==> config.mk <==
export PLATFORM = ihp-sg13g2
export DESIGN_NAME = multicycle_control_flat
export DESIGN_NICKNAME = d
export VERILOG_FILES = /design/src/rtl/mips64_ctrl_pkg.sv /design/src/rtl/multicycle_control_if.sv /design/src/rtl/alu_decode.sv /design/src/rtl/multicycle_control.sv /design/src/flat_wrapper.sv
export SDC_FILE = /design/constraint.sdc
export NUM_CORES = 1
export LEC_CHECK = 0
export ABC_AREA = 1
export BUFFER_PORTS_ARGS = -buffer_cell sg13g2_buf_2
export CAP_MARGIN = 20
export CORE_MARGIN = 22
export CORE_UTILIZATION = 55
export DETAILED_ROUTE_END_ITERATION = 8
export PLACE_DENSITY_LB_ADDON = 0.12
export SYNTH_ARGS = -nofsm -noshare
export SYNTH_HDL_FRONTEND = slang
export SYNTH_SLANG_ARGS = --single-unit
==> constraint.sdc <==
create_clock -name clk -period 4.3 [get_ports clk]
set_input_delay 0.43 -clock clk [delete_from_list [all_inputs] [get_ports clk]]
set_output_delay 0.43 -clock clk [all_outputs]
set_load 0.02 [all_outputs]
==> src/rtl/mips64_ctrl_pkg.sv <==
// mips64_ctrl_pkg: states, opcode/funct constants, ALUOp codes and control bundle for the multicycle controller
package mips64_ctrl_pkg;

    typedef enum logic [2:0] {FETCH, DECODE, EXEC, MEM, WB, TRAP} state_e;

    localparam logic [5:0] OP_RTYPE = 6'b000000;
    localparam logic [5:0] OP_DADDI = 6'b011000;
    localparam logic [5:0] OP_LD    = 6'b110111;
    localparam logic [5:0] OP_SD    = 6'b111111;
    localparam logic [5:0] OP_BEQ   = 6'b000100;

    localparam logic [5:0] FN_DADD = 6'b101100;
    localparam logic [5:0] FN_DSUB = 6'b101110;
    localparam logic [5:0] FN_AND  = 6'b100100;
    localparam logic [5:0] FN_OR   = 6'b100101;
    localparam logic [5:0] FN_SLT  = 6'b101010;

    localparam logic [3:0] ALU_AND = 4'b0000;
    localparam logic [3:0] ALU_OR  = 4'b0001;
    localparam logic [3:0] ALU_ADD = 4'b0010;
    localparam logic [3:0] ALU_SUB = 4'b0110;
    localparam logic [3:0] ALU_SLT = 4'b0111;

    typedef struct packed {
        logic       pc_en;
        logic       pc_src;
        logic       reg_dst;
        logic       reg_write;
        logic       alu_src;
        logic       mem_read;
        logic       mem_write;
        logic       mem_to_reg;
        logic       ir_write;
        logic [3:0] alu_op;
        logic       retire;
        logic       trap;
    } ctrl_t;

endpackage

==> src/rtl/multicycle_control_if.sv <==
// multicycle_control_if: instruction/memory inputs and datapath control outputs of the controller
interface multicycle_control_if #(parameter int CNT_W = 32);
    logic [31:0]      inst;
    logic             zero;
    logic             mem_ready;
    logic             PCen, PCSrc, RegDst, RegWrite, ALUSrc;
    logic             MemRead, MemWrite, MemToReg, IRWrite;
    logic [3:0]       ALUOp;
    logic             retire;
    logic             trap;
    logic [CNT_W-1:0] instr_count;

    modport slave (
        input  inst, zero, mem_ready,
        output PCen, PCSrc, RegDst, RegWrite, ALUSrc, MemRead, MemWrite, MemToReg, IRWrite,
        output ALUOp, retire, trap, instr_count
    );

    modport master (
        output inst, zero, mem_ready,
        input  PCen, PCSrc, RegDst, RegWrite, ALUSrc, MemRead, MemWrite, MemToReg, IRWrite,
        input  ALUOp, retire, trap, instr_count
    );
endinterface

==> src/rtl/alu_decode.sv <==
// alu_decode: maps opcode/funct to an ALUOp and flags encodings the controller does not support
module alu_decode
    import mips64_ctrl_pkg::*;
(
    input  logic [5:0] opcode_i,
    input  logic [5:0] funct_i,
    output logic [3:0] alu_op_o,
    output logic       legal_o
);

    // R-type selects by funct; immediate and memory forms add; BEQ compares by subtraction
    always_comb begin
        alu_op_o = ALU_ADD;
        legal_o  = 1'b1;
        case (opcode_i)
            OP_RTYPE: begin
                case (funct_i)
                    FN_DADD: alu_op_o = ALU_ADD;
                    FN_DSUB: alu_op_o = ALU_SUB;
                    FN_AND:  alu_op_o = ALU_AND;
                    FN_OR:   alu_op_o = ALU_OR;
                    FN_SLT:  alu_op_o = ALU_SLT;
                    default: legal_o  = 1'b0;
                endcase
            end
            OP_DADDI, OP_LD, OP_SD: alu_op_o = ALU_ADD;
            OP_BEQ:  alu_op_o = ALU_SUB;
            default: legal_o  = 1'b0;
        endcase
    end

endmodule

==> src/rtl/multicycle_control.sv <==
// multicycle_control: Moore FSM sequencing a MIPS64-subset multicycle datapath with retire count and illegal-op trap
module multicycle_control
    import mips64_ctrl_pkg::*;
#(
    parameter int CNT_W = 32
) (
    input logic                  clk,
    input logic                  rst_n,
    multicycle_control_if.slave  bus
);

    state_e           state_q, state_d;
    logic [31:0]      ir_q;
    logic [CNT_W-1:0] count_q;
    logic [3:0]       alu_op;
    logic             legal;
    ctrl_t            ctrl_d, ctrl;
    logic             unused_ir;

    wire [5:0] opcode = ir_q[31:26];
    wire [5:0] funct  = ir_q[5:0];
    wire       is_r   = opcode == OP_RTYPE;
    wire       is_ld  = opcode == OP_LD;
    wire       is_sd  = opcode == OP_SD;
    wire       is_beq = opcode == OP_BEQ;

    assign unused_ir = ^ir_q[25:6];

    alu_decode u_alu_decode (
        .opcode_i (opcode),
        .funct_i  (funct),
        .alu_op_o (alu_op),
        .legal_o  (legal)
    );

    // State, instruction register and retire counter; IR only captures in FETCH
    always_ff @(posedge clk) begin
        if (!rst_n) begin
            state_q <= FETCH;
            ir_q    <= '0;
            count_q <= '0;
        end else begin
            state_q <= state_d;
            if (state_q == FETCH) ir_q <= bus.inst;
            if (ctrl_d.retire) count_q <= count_q + CNT_W'(1);
        end
    end

    // Next state and Moore controls; LD keeps its address-phase ALU settings through MEM and WB
    always_comb begin
        state_d = state_q;
        ctrl_d  = '0;
        case (state_q)
            FETCH: begin
                ctrl_d.ir_write = 1'b1;
                state_d         = DECODE;
            end
            DECODE: state_d = legal ? EXEC : TRAP;
            EXEC: begin
                ctrl_d.alu_op  = alu_op;
                ctrl_d.alu_src = !is_r && !is_beq;
                if (is_beq) begin
                    ctrl_d.pc_src = bus.zero;
                    ctrl_d.pc_en  = 1'b1;
                    ctrl_d.retire = 1'b1;
                    state_d       = FETCH;
                end else begin
                    state_d = (is_ld || is_sd) ? MEM : WB;
                end
            end
            MEM: begin
                ctrl_d.alu_src   = is_ld;
                ctrl_d.alu_op    = is_ld ? alu_op : ALU_AND;
                ctrl_d.mem_read  = is_ld;
                ctrl_d.mem_write = is_sd;
                if (bus.mem_ready) begin
                    ctrl_d.pc_en  = is_sd;
                    ctrl_d.retire = is_sd;
                    state_d       = is_sd ? FETCH : WB;
                end
            end
            WB: begin
                ctrl_d.reg_write  = 1'b1;
                ctrl_d.pc_en      = 1'b1;
                ctrl_d.retire     = 1'b1;
                ctrl_d.reg_dst    = is_r;
                ctrl_d.mem_to_reg = is_ld;
                ctrl_d.alu_src    = is_ld;
                ctrl_d.alu_op     = is_ld ? alu_op : ALU_AND;
                state_d           = FETCH;
            end
            TRAP: ctrl_d.trap = 1'b1;
            default: state_d = FETCH;
        endcase
    end

    assign ctrl            = rst_n ? ctrl_d : '0;
    assign bus.PCen        = ctrl.pc_en;
    assign bus.PCSrc       = ctrl.pc_src;
    assign bus.RegDst      = ctrl.reg_dst;
    assign bus.RegWrite    = ctrl.reg_write;
    assign bus.ALUSrc      = ctrl.alu_src;
    assign bus.MemRead     = ctrl.mem_read;
    assign bus.MemWrite    = ctrl.mem_write;
    assign bus.MemToReg    = ctrl.mem_to_reg;
    assign bus.IRWrite     = ctrl.ir_write;
    assign bus.ALUOp       = ctrl.alu_op;
    assign bus.retire      = ctrl.retire;
    assign bus.trap        = ctrl.trap;
    assign bus.instr_count = rst_n ? count_q : '0;

endmodule

==> src/flat_wrapper.sv <==
// flat-port wrapper written by rule: the top's interface ports become plain ports
module multicycle_control_flat import mips64_ctrl_pkg::*;
#(
    parameter int CNT_W = 32
)
  (clk, rst_n, bus_inst, bus_zero, bus_mem_ready, bus_PCen, bus_PCSrc, bus_RegDst, bus_RegWrite, bus_ALUSrc, bus_MemRead, bus_MemWrite, bus_MemToReg, bus_IRWrite, bus_ALUOp, bus_retire, bus_trap, bus_instr_count);
  multicycle_control_if #(.CNT_W(CNT_W)) bus_i ();
  input logic clk;
  input logic rst_n;
  input wire logic [$bits(bus_i.inst)-1:0] bus_inst;
  input wire logic [$bits(bus_i.zero)-1:0] bus_zero;
  input wire logic [$bits(bus_i.mem_ready)-1:0] bus_mem_ready;
  output wire logic [$bits(bus_i.PCen)-1:0] bus_PCen;
  output wire logic [$bits(bus_i.PCSrc)-1:0] bus_PCSrc;
  output wire logic [$bits(bus_i.RegDst)-1:0] bus_RegDst;
  output wire logic [$bits(bus_i.RegWrite)-1:0] bus_RegWrite;
  output wire logic [$bits(bus_i.ALUSrc)-1:0] bus_ALUSrc;
  output wire logic [$bits(bus_i.MemRead)-1:0] bus_MemRead;
  output wire logic [$bits(bus_i.MemWrite)-1:0] bus_MemWrite;
  output wire logic [$bits(bus_i.MemToReg)-1:0] bus_MemToReg;
  output wire logic [$bits(bus_i.IRWrite)-1:0] bus_IRWrite;
  output wire logic [$bits(bus_i.ALUOp)-1:0] bus_ALUOp;
  output wire logic [$bits(bus_i.retire)-1:0] bus_retire;
  output wire logic [$bits(bus_i.trap)-1:0] bus_trap;
  output wire logic [$bits(bus_i.instr_count)-1:0] bus_instr_count;
  assign bus_i.inst = bus_inst;
  assign bus_i.zero = bus_zero;
  assign bus_i.mem_ready = bus_mem_ready;
  assign bus_PCen = bus_i.PCen;
  assign bus_PCSrc = bus_i.PCSrc;
  assign bus_RegDst = bus_i.RegDst;
  assign bus_RegWrite = bus_i.RegWrite;
  assign bus_ALUSrc = bus_i.ALUSrc;
  assign bus_MemRead = bus_i.MemRead;
  assign bus_MemWrite = bus_i.MemWrite;
  assign bus_MemToReg = bus_i.MemToReg;
  assign bus_IRWrite = bus_i.IRWrite;
  assign bus_ALUOp = bus_i.ALUOp;
  assign bus_retire = bus_i.retire;
  assign bus_trap = bus_i.trap;
  assign bus_instr_count = bus_i.instr_count;
  multicycle_control #(.CNT_W(CNT_W)) u_core (.clk(clk), .rst_n(rst_n), .bus(bus_i));
endmodule
[Word-level counts from Yosys, hierarchy flattened]
Index checks and enable logic that the tools add are counted.
Cells by class
  $add $sub $neg: 1
  equality and inequality tests: 15
  mux-type cells: 25
  bitwise operators: 1
  reductions and logical operators: 10
Operators with widths (count)
  $eq 6x6->1 const B: 7
  $add 32x1->32 const B: 1
  $mux 32: 1
  $mux 3: 6
  $mux 15: 1
  $pmux 3 s5: 1
  $pmux 5 s3: 1
  $pmux 3 s4: 1
  $mux 1: 7
  $eq 3x2->1 const B: 2
  $eq 3x3->1 const B: 2
  $eq 6x3->1 const B: 1
  $eq 6x5->1 const B: 1
  $logic_not 6->1: 1
  $mux 2: 3
  $pmux 3 s2: 1
  $reduce_or 5->1: 1
  $pmux 1 s2: 2
  $reduce_or 4->1: 1
  $eq 3x1->1 const B: 1
  $logic_not 3->1: 1
  $pmux 1 s3: 1
  $logic_not 1->1: 2
  $ne 2x2->1 const B: 1
  5 further kinds: 5
Word-level totals
  register bits after elaboration: 67
  input port bits: 36
  output and inout port bits: 47
  word-level logic and storage cells: 55

[Depth between registers and ports, before layout]
Gate-level depths: netlist of run 1.
  depth in word-level cells: 6
  mapped depth: 18

[Hierarchy]
Synthesis of run 1 repeated with hierarchy kept, for this count alone.
Unflattened totals
  cell total of the unflattened synthesis: 404
  area total of the unflattened synthesis: 5093.0 um2
By module, submodules not included
  multicycle_control: times used 1, cells an instance 367, area an instance 4795.5 um2
  alu_decode: times used 1, cells an instance 37, area an instance 297.6 um2

[Worst setup path after synthesis of run 1]
OpenSTA, ideal clock, no wires.
  kind: input-to-reg
  start: input port bus_mem_ready
  end: register u_core.count_q[23]
  setup time: 118 ps
  data arrival time: 1629 ps
  path slack: 2553 ps
  cell stages on the path: 13
  path buffers: 1
  cells stage by stage: inv_1 nor2_1 nand2_1 nand3_1 buf_4 nand4_1 nor3_2 nand2_2 nor3_2 nand3_1 nor3_2 nand3_1 nor2b_1
Between the ends
  word-level cells in the longest chain between the ends: 2
Ends and longest elaborated chain
  from (decl): line flat_wrapper.sv:12  | input wire logic [$bits(bus_i.mem_ready)-1:0] bus_mem_ready;
  $mux 1: line multicycle_control.sv:76  | if (bus.mem_ready) begin
  $pmux 5 s3: line multicycle_control.sv:53  | case (state_q)
  to (signal assigned): line multicycle_control.sv:45  | if (ctrl_d.retire) count_q <= count_q + CNT_W'(1);
  to (decl): line multicycle_control.sv:14  | logic [CNT_W-1:0] count_q;
No other way between the ends.
A chain may end at the register's enable or synchronous reset.

[Worst setup path in the final report of run 1]
  start: register u_core.state_q[2]
  end: register u_core.count_q[23]
Between the ends
  word-level cells in the longest chain between the ends: 2
  elaborated cells between the ends (all ways): 4
  those cells by class: eq/ne: 3; mux: 1
Ends and longest elaborated chain
  from (decl): line multicycle_control.sv:12  | state_e state_q, state_d;
  from (signal assigned): line multicycle_control.sv:43  | state_q <= state_d;
  $eq 3x3->1 / $eq 3x2->1 (equally long branches): line multicycle_control.sv:53
  $pmux 5 s3 (*): line multicycle_control.sv:53
Mark *: on every way between the ends. The rest lies on a longest branch, timed or not.

==> results of run 1 <==
==> how the worst max path moves through the flow <==
| stage | from | end | slack (ps) |
|---|---|---|---|
| after floorplan | bus_mem_ready | u_core.count_q[23]$_SDFFE_PN0P_ | 2550 |
| after CTS | u_core.state_q[2]$_SDFFE_PN0P_ | u_core.count_q[23]$_SDFFE_PN0P_ | 2310 |
| after detailed placement | bus_mem_ready | u_core.count_q[23]$_SDFFE_PN0P_ | 2220 |
| after global routing | u_core.state_q[1]$_SDFFE_PN0P_ | u_core.count_q[22]$_SDFFE_PN0P_ | 2080 |
| final | u_core.state_q[2]$_SDFFE_PN0P_ | u_core.count_q[23]$_SDFFE_PN0P_ | 2300 |
| after global placement | bus_mem_ready | u_core.count_q[23]$_SDFFE_PN0P_ | 2260 |
==> through the flow <==
| step | worst slack [ps] | std cells | power (W) |
|---|---|---|---|
| after floorplan | 2550 | 426 | 0.000841 |
| after CTS | 2310 | 498 | 0.00107 |
| final | 2300 | 498 | 0.00107 |
| after detailed placement | 2220 | 488 | 0.000900 |
| after global placement | 2260 | 488 | 0.000889 |
| after global routing | 2080 | 498 | 0.00111 |
==> registers in the layout, summed over array words and instances (netlist names) <==
signal,flops
u_core.count_q,32
u_core.ir_q,12
u_core.state_q,3
==> critical path, cell delays in order, from the launching register on <==
cell and delay (ps):
dfrbpq_1 230, inv_4 40, nand3_1 150, nor2_1 90, nand2_1 70, nand3_1 150
nand4_1 230, nor3_2 210, nand2_2 100, nor3_2 120, nand3_1 140, nor3_2 180
nand3_1 100, nor2b_1 90
==> placed cells by master, fill, tap and decap left out, types with 10 or more instances in the layout <==
cell type / Yosys / final
inv_1: 85 / 86
nand2_1: 66 / 66
buf_2: 0 / 61
dfrbpq_1: 47 / 47
tiehi: 1 / 47
nor2_1: 44 / 44
nor3_1: 27 / 27
a21oi_1: 24 / 24
o21ai_1: 18 / 18
buf_1: 13 / 15
nand3_1: 12 / 12
nor2b_1: 10 / 10
==> power by group through the flow <==
stage,logic [W],clock network [W],registers [W]
after floorplan,0.000139,0,0.000702
after global placement,0.000180,0,0.000709
after detailed placement,0.000188,0,0.000712
after CTS,0.000190,0.000180,0.000703
after global routing,0.000215,0.000193,0.000706
final,0.000190,0.000175,0.000703
==> area by class of cell <==
class	count	area (µm²)	share of cell area, %
multi-input cells	231	1990	33.7
clock buffers	9	131	2.21
repair buffers	76	662	11.2
clock inverters	1	5.44	0.0920
tie cells	48	348	5.89
flip-flops and latches	47	2300	38.9
inverters	86	474	8.01
==> cell families (layout without fill, tap and decap cells) <==
kind of cell | after synthesis | count (layout) | share of synthesized area, %
buffers and inverters | 100 | 172 | 11.9
flip-flops | 47 | 47 | 47.1
AO/OA/AOI/OAI | 46 | 46 | 8.94
AND/OR/NAND/NOR | 185 | 185 | 31.8
other | 2 | 48 | 0.297
==> routing by layer <==
metal / GRT usage (%) / vias up / part of all wire, %
Metal4: 0 / 2 / 2.9
Metal5: 0 / - / 0.011
Metal3: 9.96 / 59 / 40
Metal2: 18.5 / 1058 / 57
Metal1: - / 1399 / -
==> results.yml, run 1 <==
outcome:
  outcome: "complete, no violations"
synthesis:
  synth-seq-area-share_pct: 47.1
  synthTopCellsByArea: "dfrbpq_1, nand2_1, inv_1"
  syn_avg_cell_area_um2: 12.9
  syn_inst: 380
  yosysTopAreaCellShare_pct: 47.1
  synth-main-ff-cell: "dfrbpq_1"
  ys_warn_count: 1
  netlist_area_um2: 4890
  ys_types: 24
  synth_commonest_cells: "inv_1, nand2_1, dfrbpq_1"
  yosysTopAreaCell: "dfrbpq_1"
  ys_ff_latch: 47
  synth_most_common_cell: "inv_1"
power_and_ir_drop:
  seqPwrFrac_pct: 65.8
  clkPwrFrac_pct: 16.4
  p_comb_share_pct: 17.8
  p_leak_nw: 185
  p_per_area_nw_per_um2: 181
  peakVddDrop_uv: 2200
  internal_power_w: 0.000811
  p_sw_share_pct: 24.1
  switchingPower_w: 0.000257
floorplan:
  ioPinCount: 83
  rows: 24
  taps: 0
  floorplan.initialDensity_pct: 57.3
  fp.dieArea_um2: 19100
  die_x_um: 138
  core-area_um2: 8530
  chipHeight_um: 138
setup_path:
  start_kind: "flip-flop"
  rrSetupSlack_ps: 2300
  crit_path_end_kind: "flip-flop"
  timing.rr.start: "u_core.state_q[2]$_SDFFE_PN0P_"
  reg2reg_to: "u_core.count_q[23]$_SDFFE_PN0P_"
  rr_worst_depth: 13
  cp.required_ps: 4420
  cp_max_fo: 8
  worst-setup-path-type: "reg -> reg"
  arrival_ps: 2130
grt:
  grt_first_pass_wirelength_mm: 14.9
  overflow: 0
  grt_usage_pct: 6.85
  antenna_found_initial: 0
  grt_max_degree: 9
  grt_pass1_vias: 2506
timing:
  period_needed_ps: 2000
  max_freq_ghz: 0.499
  finalCritPeriodShare_pct: 46.6
  drv_slew: 0
  setup_viol: 0
  timing.final.hold_violations: 0
  drv_fanout: 0
  fin_setup_tns_ps: 0
  fin_hold_ws_ps: 289
  fin_skew_ps: 3.55
  rsz0062_at_grt: "false"
  max_slew_margin_pct: 87.6
  worst_slew_pin_slew_ps: 311
cts:
  clock_latency_ps: 230
  cts_hold_buf: 0
  cts_sinks: 47
  cts_inserted_buffers: 9
  clk_path_buf_depth: 2
  htree_levels: 3
  postCtsSetupBuffers: 0
  clkTransAtPathRegs_ps: 50
  cts_tree: "done"
  cts_root_buffer: "buf_4"
  cts_resized: 0
cells_and_area:
  syn2layout_area_growth_pct: 20.9
  nets: 535
  antenna_cells: 0
  layout-drive-gt1-share_pct: 16.1
  fin_area_um2: 5910
  num-fill-cells: 453
  post-route-util_pct: 69.3
detailed_routing:
  wire_per_inst_um: 19.0
  first_pass_iters: 4
  dr_total_vias: 2518
  wirelength_mm: 9.44
  wl_metal3_mm: 3.80
  routed-wl-metal4_um: 272
  routed_via_density: 5.06
  remaining_drc_errors: 0
  wl_metal2_mm: 5.37
  drt_iter0_drc: 123
  ant_nets: 0
placement:
  place.gp.congestion: 0.512
  portBuffers: 61
  dpl.hpwl_mm: 7.83
  postPlaceCellArea_um2: 5780
min_path:
  hold_depth: 1
  whs_endpoint: "u_core.count_q[31]$_SDFFE_PN0P_"
  hp-start: "u_core.count_q[31]$_SDFFE_PN0P_"
  hp-class: "reg -> reg"
job:
  maxCapViolCount: 0
Power figures use the tool's default switching activity.
==> inputs of run 2 (changes only) <==
--- a/config.mk
+++ b/config.mk
@@ -9,7 +9,7 @@
 export BUFFER_PORTS_ARGS = -buffer_cell sg13g2_buf_2
 export CAP_MARGIN = 20
 export CORE_MARGIN = 22
-export CORE_UTILIZATION = 55
+export CORE_UTILIZATION = 48
 export DETAILED_ROUTE_END_ITERATION = 8
 export PLACE_DENSITY_LB_ADDON = 0.12
 export SYNTH_ARGS = -nofsm -noshare
==> constraint.sdc (replaced) <==
create_clock -name clk -period 1.8 [get_ports clk]
set_input_delay 0.18 -clock clk [delete_from_list [all_inputs] [get_ports clk]]
set_output_delay 0.18 -clock clk [all_outputs]
set_load 0.02 [all_outputs]
==> results.yml, run 2 (synthesized netlist as in run 1, its figures left out) <==
timing:
  timing.final.hold_violations: 0
  setup_viol: 0
  max_freq_ghz: 0.559
  setup_ws_ps: 10.2
  period_needed_ps: 1790
  fin_skew_ps: 3.46
  drv_fanout: 0
  max_slew_margin_pct: 92.7
  finalCritPeriodShare_pct: 99.4
  rsz0062_at_grt: "true"
  drv_slew: 0
  worst_slew_pin_slew_ps: 182
power_and_ir_drop:
  power_w: 0.00256
  p_per_area_nw_per_um2: 416
  p_leak_nw: 254
  peakVddDrop_uv: 3190
floorplan:
  rows: 26
  die_x_um: 145
  chipHeight_um: 145
  floorplan.initialDensity_pct: 49.4
  ioPinCount: 83
  fp.dieArea_um2: 21000
  taps: 0
  core-area_um2: 9910
cells_and_area:
  antenna_cells: 0
  layout-drive-gt1-share_pct: 18.5
  fin_area_um2: 6150
  num-fill-cells: 563
  syn2layout_area_growth_pct: 25.8
  biggestRegsByFlops: "u_core.count_q: 32 flops, u_core.ir_q: 12 flops, u_core.state_q: 3 flops"
  regMostFlops: "u_core.count_q"
  final_common_cell: "inv_1"
  nets: 557
  mostFrequentLayoutCells: "inv_1, nand2_1, buf_2"
  largest_reg_flops: 32
cts:
  cts_tree: "done"
  clkTransAtPathRegs_ps: 50
  clock_latency_ps: 230
  cts_hold_buf: 0
  cts_sinks: 47
  htree_levels: 3
  clk_path_buf_depth: 2
  cts_inserted_buffers: 9
  cts_root_buffer: "buf_4"
detailed_routing:
  drt_iter0_drc: 86
  wl_metal3_mm: 3.93
  top_layer_used: "Metal4"
  routed-wl-metal4_um: 131
  ant_nets: 0
  wire_per_inst_um: 18.6
  wirelength_mm: 9.70
  wl_metal2_mm: 5.64
  dr_total_vias: 2533
  first_pass_iters: 4
  routed_via_density: 4.87
  remaining_drc_errors: 0
setup_path:
  cp_max_fo: 4
  crit_path_end_kind: "flip-flop"
  arrival_ps: 1900
  start_kind: "flip-flop"
  cp.required_ps: 1910
  worst-setup-path-type: "reg -> reg"
  rrSetupSlack_ps: 10
grt:
  grt_pass1_vias: 2528
  antenna_found_initial: 0
  overflow: 0
  grt_max_degree: 9
  grt_usage_pct: 6.17
  grt_first_pass_wirelength_mm: 14.9
min_path:
  hp-class: "in -> reg"
placement:
  postPlaceCellArea_um2: 5860
  dpl.hpwl_mm: 7.63
  pre_cts_ws_ps: 96.4
  portBuffers: 61
  place.gp.congestion: 0.527
outcome:
  outcome: "complete, no violations"
job:
  maxCapViolCount: 0
[run 2: changes by cell type in the layout (fill, tap and decap cells not counted), moves of 2 or more]
cell / delta
buf_1: +21
nand2_1: -3
nand2_2: +3
nor2b_1: -3
nor2b_2: +3
nor4_1: -3
nor4_2: +3
nor2_1: -2
nor2_2: +2
[run 2: what timing repair did]
item	CTS	global route
setup buffers	0	11
endpoints found under the setup margin	0	7
gates resized for setup	0	15
[run 2: metal layers]
metal	up-vias	global-route usage [%]
Metal2	1055	16.2
Metal1	1447	-
Metal5	-	0
Metal3	31	9.34
Metal4	0	0
[run 2: power by group]
part	total (W)	internal, W	switching [W]
Sequential	0.00167	0.00161	0.0000638
Combinational	0.000473	0.000159	0.000314
Clock	0.000411	0.000186	0.000225
[run 2: critical path, cell delays in order, from the launching register on]
cell,delay [ps]
dfrbpq_1,190
nand3_1,120
nor3_2,110
nand2_1,70
nand3_1,90
nand4_1,160
nor3_2,170
buf_1,100
nand4_1,120
nor3_2,180
nand4_1,180
nand2_1,70
nand2_1,50
nor2b_1,50
[run 2: final cells by class]
cell class / count / area [µm²] / area share (%)
Multi-Input combinational cell: 231 / 2070 / 33.6
Inverter: 86 / 475 / 7.72
Timing Repair Buffer: 98 / 824 / 13.4
Clock inverter: 1 / 5.44 / 0.0884
Tie cell: 48 / 348 / 5.66
Sequential cell: 47 / 2300 / 37.4
Clock buffer: 9 / 131 / 2.12
[run 2: path summary, 6_finish.rpt]
path | start | endpoint | cells after the start
min reg2reg | u_core.count_q[31]$_SDFFE_PN0P_ | u_core.count_q[31]$_SDFFE_PN0P_ | 1
min | bus_inst[31] | u_core.ir_q[31]$_SDFFE_PN0P_ | 3
max reg2reg | u_core.ir_q[27]$_SDFFE_PN0P_ | u_core.count_q[23]$_SDFFE_PN0P_ | 13
max | u_core.ir_q[27]$_SDFFE_PN0P_ | u_core.count_q[23]$_SDFFE_PN0P_ | 13
[run 2: per-stage QoR]
step	setup TNS (ps)	hold slack (ps)	cells	util [%]
after floorplan	0	262	426	-
after global placement	0	274	499	59.1
after detailed placement	0	284	499	59.1
after CTS	0	138	509	60.5
after global routing	-535	131	520	62.1
final	0	148	520	62.1
==> inputs of run 3 (changes only) <==
--- a/config.mk
+++ b/config.mk
@@ -11,7 +11,7 @@
 export CORE_MARGIN = 22
 export CORE_UTILIZATION = 48
 export DETAILED_ROUTE_END_ITERATION = 8
-export PLACE_DENSITY_LB_ADDON = 0.12
+export PLACE_DENSITY = 0.78
 export SYNTH_ARGS = -nofsm -noshare
 export SYNTH_HDL_FRONTEND = slang
 export SYNTH_SLANG_ARGS = --single-unit
==> results.yml, run 3 (synthesized netlist as in run 1, its figures left out) <==
timing:
  setup_viol: 0
  finalCritPeriodShare_pct: 95.8
  worst_slew_pin_slew_ps: 200
  setup_ws_ps: 74.9
  fin_skew_ps: 5.59
  max_freq_ghz: 0.580
  timing.final.hold_violations: 0
  drv_fanout: 0
  rsz0062_at_grt: "true"
  drv_slew: 0
  period_needed_ps: 1730
  max_slew_margin_pct: 92.0
cts:
  cts_sinks: 47
  htree_levels: 3
  cts_inserted_buffers: 9
  cts_root_buffer: "buf_4"
  clock_latency_ps: 230
  cts_hold_buf: 0
  cts_tree: "done"
  clk_path_buf_depth: 2
  clkTransAtPathRegs_ps: 50
setup_path:
  start_kind: "flip-flop"
  cp.required_ps: 1920
  crit_path_end_kind: "flip-flop"
  crit_path_frequent_cell: "nand3_1"
  cp_max_fo: 5
  rrSetupSlack_ps: 70
  arrival_ps: 1850
  cp_slowest_cell: "dfrbpq_1"
  worst-setup-path-type: "reg -> reg"
  reg2reg_to: "u_core.count_q[23]$_SDFFE_PN0P_"
  worst-path-buf-inv: 0
  cp_top_family: "simple AND/OR/NAND/NOR gates"
  rr_worst_depth: 13
  timing.rr.start: "u_core.ir_q[31]$_SDFFE_PN0P_"
  cp_cell_sequence: "nor2_2 -> nand2_2 -> nor2_2 -> nand3_1 -> nand3_1 -> nand4_1 -> nor3_2 -> nand2_2 -> nor3_2 -> nand3_1 -> nor3_2 -> nand3_1 -> nor2b_1"
  cp_slowest_stage_delay_ps: 210
power_and_ir_drop:
  p_per_area_nw_per_um2: 421
  p_comb_share_pct: 18.6
  clkPwrFrac_pct: 16.0
  seqPwrFrac_pct: 65.5
  power_w: 0.00257
  peakVddDrop_uv: 6280
  p_leak_nw: 252
  p_sw_share_pct: 23.8
  switchingPower_w: 0.000610
  internal_power_w: 0.00195
floorplan:
  taps: 0
  chipHeight_um: 145
  fp.dieArea_um2: 21000
  die_x_um: 145
  rows: 26
  core-area_um2: 9910
  ioPinCount: 83
  floorplan.initialDensity_pct: 49.4
outcome:
  outcome: "complete, no violations"
detailed_routing:
  routed_via_density: 4.97
  drt_iter0_drc: 96
  wirelength_mm: 9.31
  first_pass_iters: 4
  dr_total_vias: 2551
  ant_nets: 0
  wire_per_inst_um: 18.1
  remaining_drc_errors: 0
cells_and_area:
  largest_reg_flops: 32
  antenna_cells: 0
  layout-drive-gt1-share_pct: 18.1
  regMostFlops: "u_core.count_q"
  nets: 550
  mostFrequentLayoutCells: "inv_1, nand2_1, buf_2"
  biggestRegsByFlops: "u_core.count_q: 32 flops, u_core.ir_q: 12 flops, u_core.state_q: 3 flops"
  syn2layout_area_growth_pct: 24.6
  final_common_cell: "inv_1"
  num-fill-cells: 584
  post-route-util_pct: 61.5
grt:
  grt_first_pass_wirelength_mm: 14.6
  antenna_found_initial: 0
  grt_usage_pct: 6.05
  grt_max_degree: 9
  overflow: 0
  grt_pass1_vias: 2552
placement:
  dpl.hpwl_mm: 7.54
  place.gp.congestion: 0.532
  portBuffers: 61
  pre_cts_ws_ps: 78.7
min_path:
  hp-class: "in -> reg"
  hp-start: "rst_n"
  whs_endpoint: "u_core.count_q[7]$_SDFFE_PN0P_"
  hold_depth: 3
job:
  maxCapViolCount: 0
run 3: worst max-delay path by stage:
stage	from	end	slack [ps]	depth (start not counted)
2_1_floorplan	u_core.state_q[2]$_SDFFE_PN0P_	u_core.count_q[23]$_SDFFE_PN0P_	150	14
3_3_place_gp	u_core.ir_q[31]$_SDFFE_PN0P_	u_core.count_q[23]$_SDFFE_PN0P_	120	13
3_5_place_dp	u_core.ir_q[31]$_SDFFE_PN0P_	u_core.count_q[23]$_SDFFE_PN0P_	80	13
4_1_cts	u_core.ir_q[31]$_SDFFE_PN0P_	u_core.count_q[23]$_SDFFE_PN0P_	70	13
5_1_grt	u_core.ir_q[30]$_SDFFE_PN0P_	u_core.count_q[17]$_SDFFE_PN0P_	-40	13
6_report	u_core.ir_q[31]$_SDFFE_PN0P_	u_core.count_q[23]$_SDFFE_PN0P_	70	13
run 3: what timing repair did:
action                     in CTS  in global routing
setup endpoints to repair       0                  6
gates resized for setup         0                 13
setup buffers                   0                  5
run 3: cell type report:
cell class	count	area (µm²)	area share, %
sequential	47	2300	37.8
multi-input combinational	231	2060	33.8
timing repair buffer	91	771	12.7
inverter	86	477	7.83
tie	48	348	5.72
clock buffer	9	131	2.14
clock inverter	1	5.44	0.0893
run 3: metrics by stage:
stage	area, µm²	std cells	hold slack (ps)	TNS [ps]
final	6090	513	133	0
after global routing	6090	513	123	-82.8
after CTS	5990	508	121	0
after detailed placement	5850	498	280	0
after global placement	5850	498	274	0
after floorplan	5230	426	262	0
run 3: power groups by stage:
stage	combinational, W	clock, W	sequential (W)
2_1_floorplan	0.000332	0	0.00168
3_3_place_gp	0.000448	0	0.00168
3_5_place_dp	0.000465	0	0.00169
4_1_cts	0.000467	0.000426	0.00167
5_1_grt	0.000533	0.000462	0.00169
6_report	0.000477	0.000409	0.00168
run 3: layer usage:
layer / track usage (%) / vias to the layer above / wire length [µm]
Metal5: 0 / - / 0
Metal4: 0 / 0 / 117
Metal3: 9.29 / 36 / 3910
Metal2: 15.7 / 1084 / 5280
Metal1: - / 1431 / -
run 3: tightest hold or removal path: cells and delay by family:
family | cells | cell delay (ps)
buffers and inverters | 1 | 80
AO/OA/AOI/OAI | 2 | 70
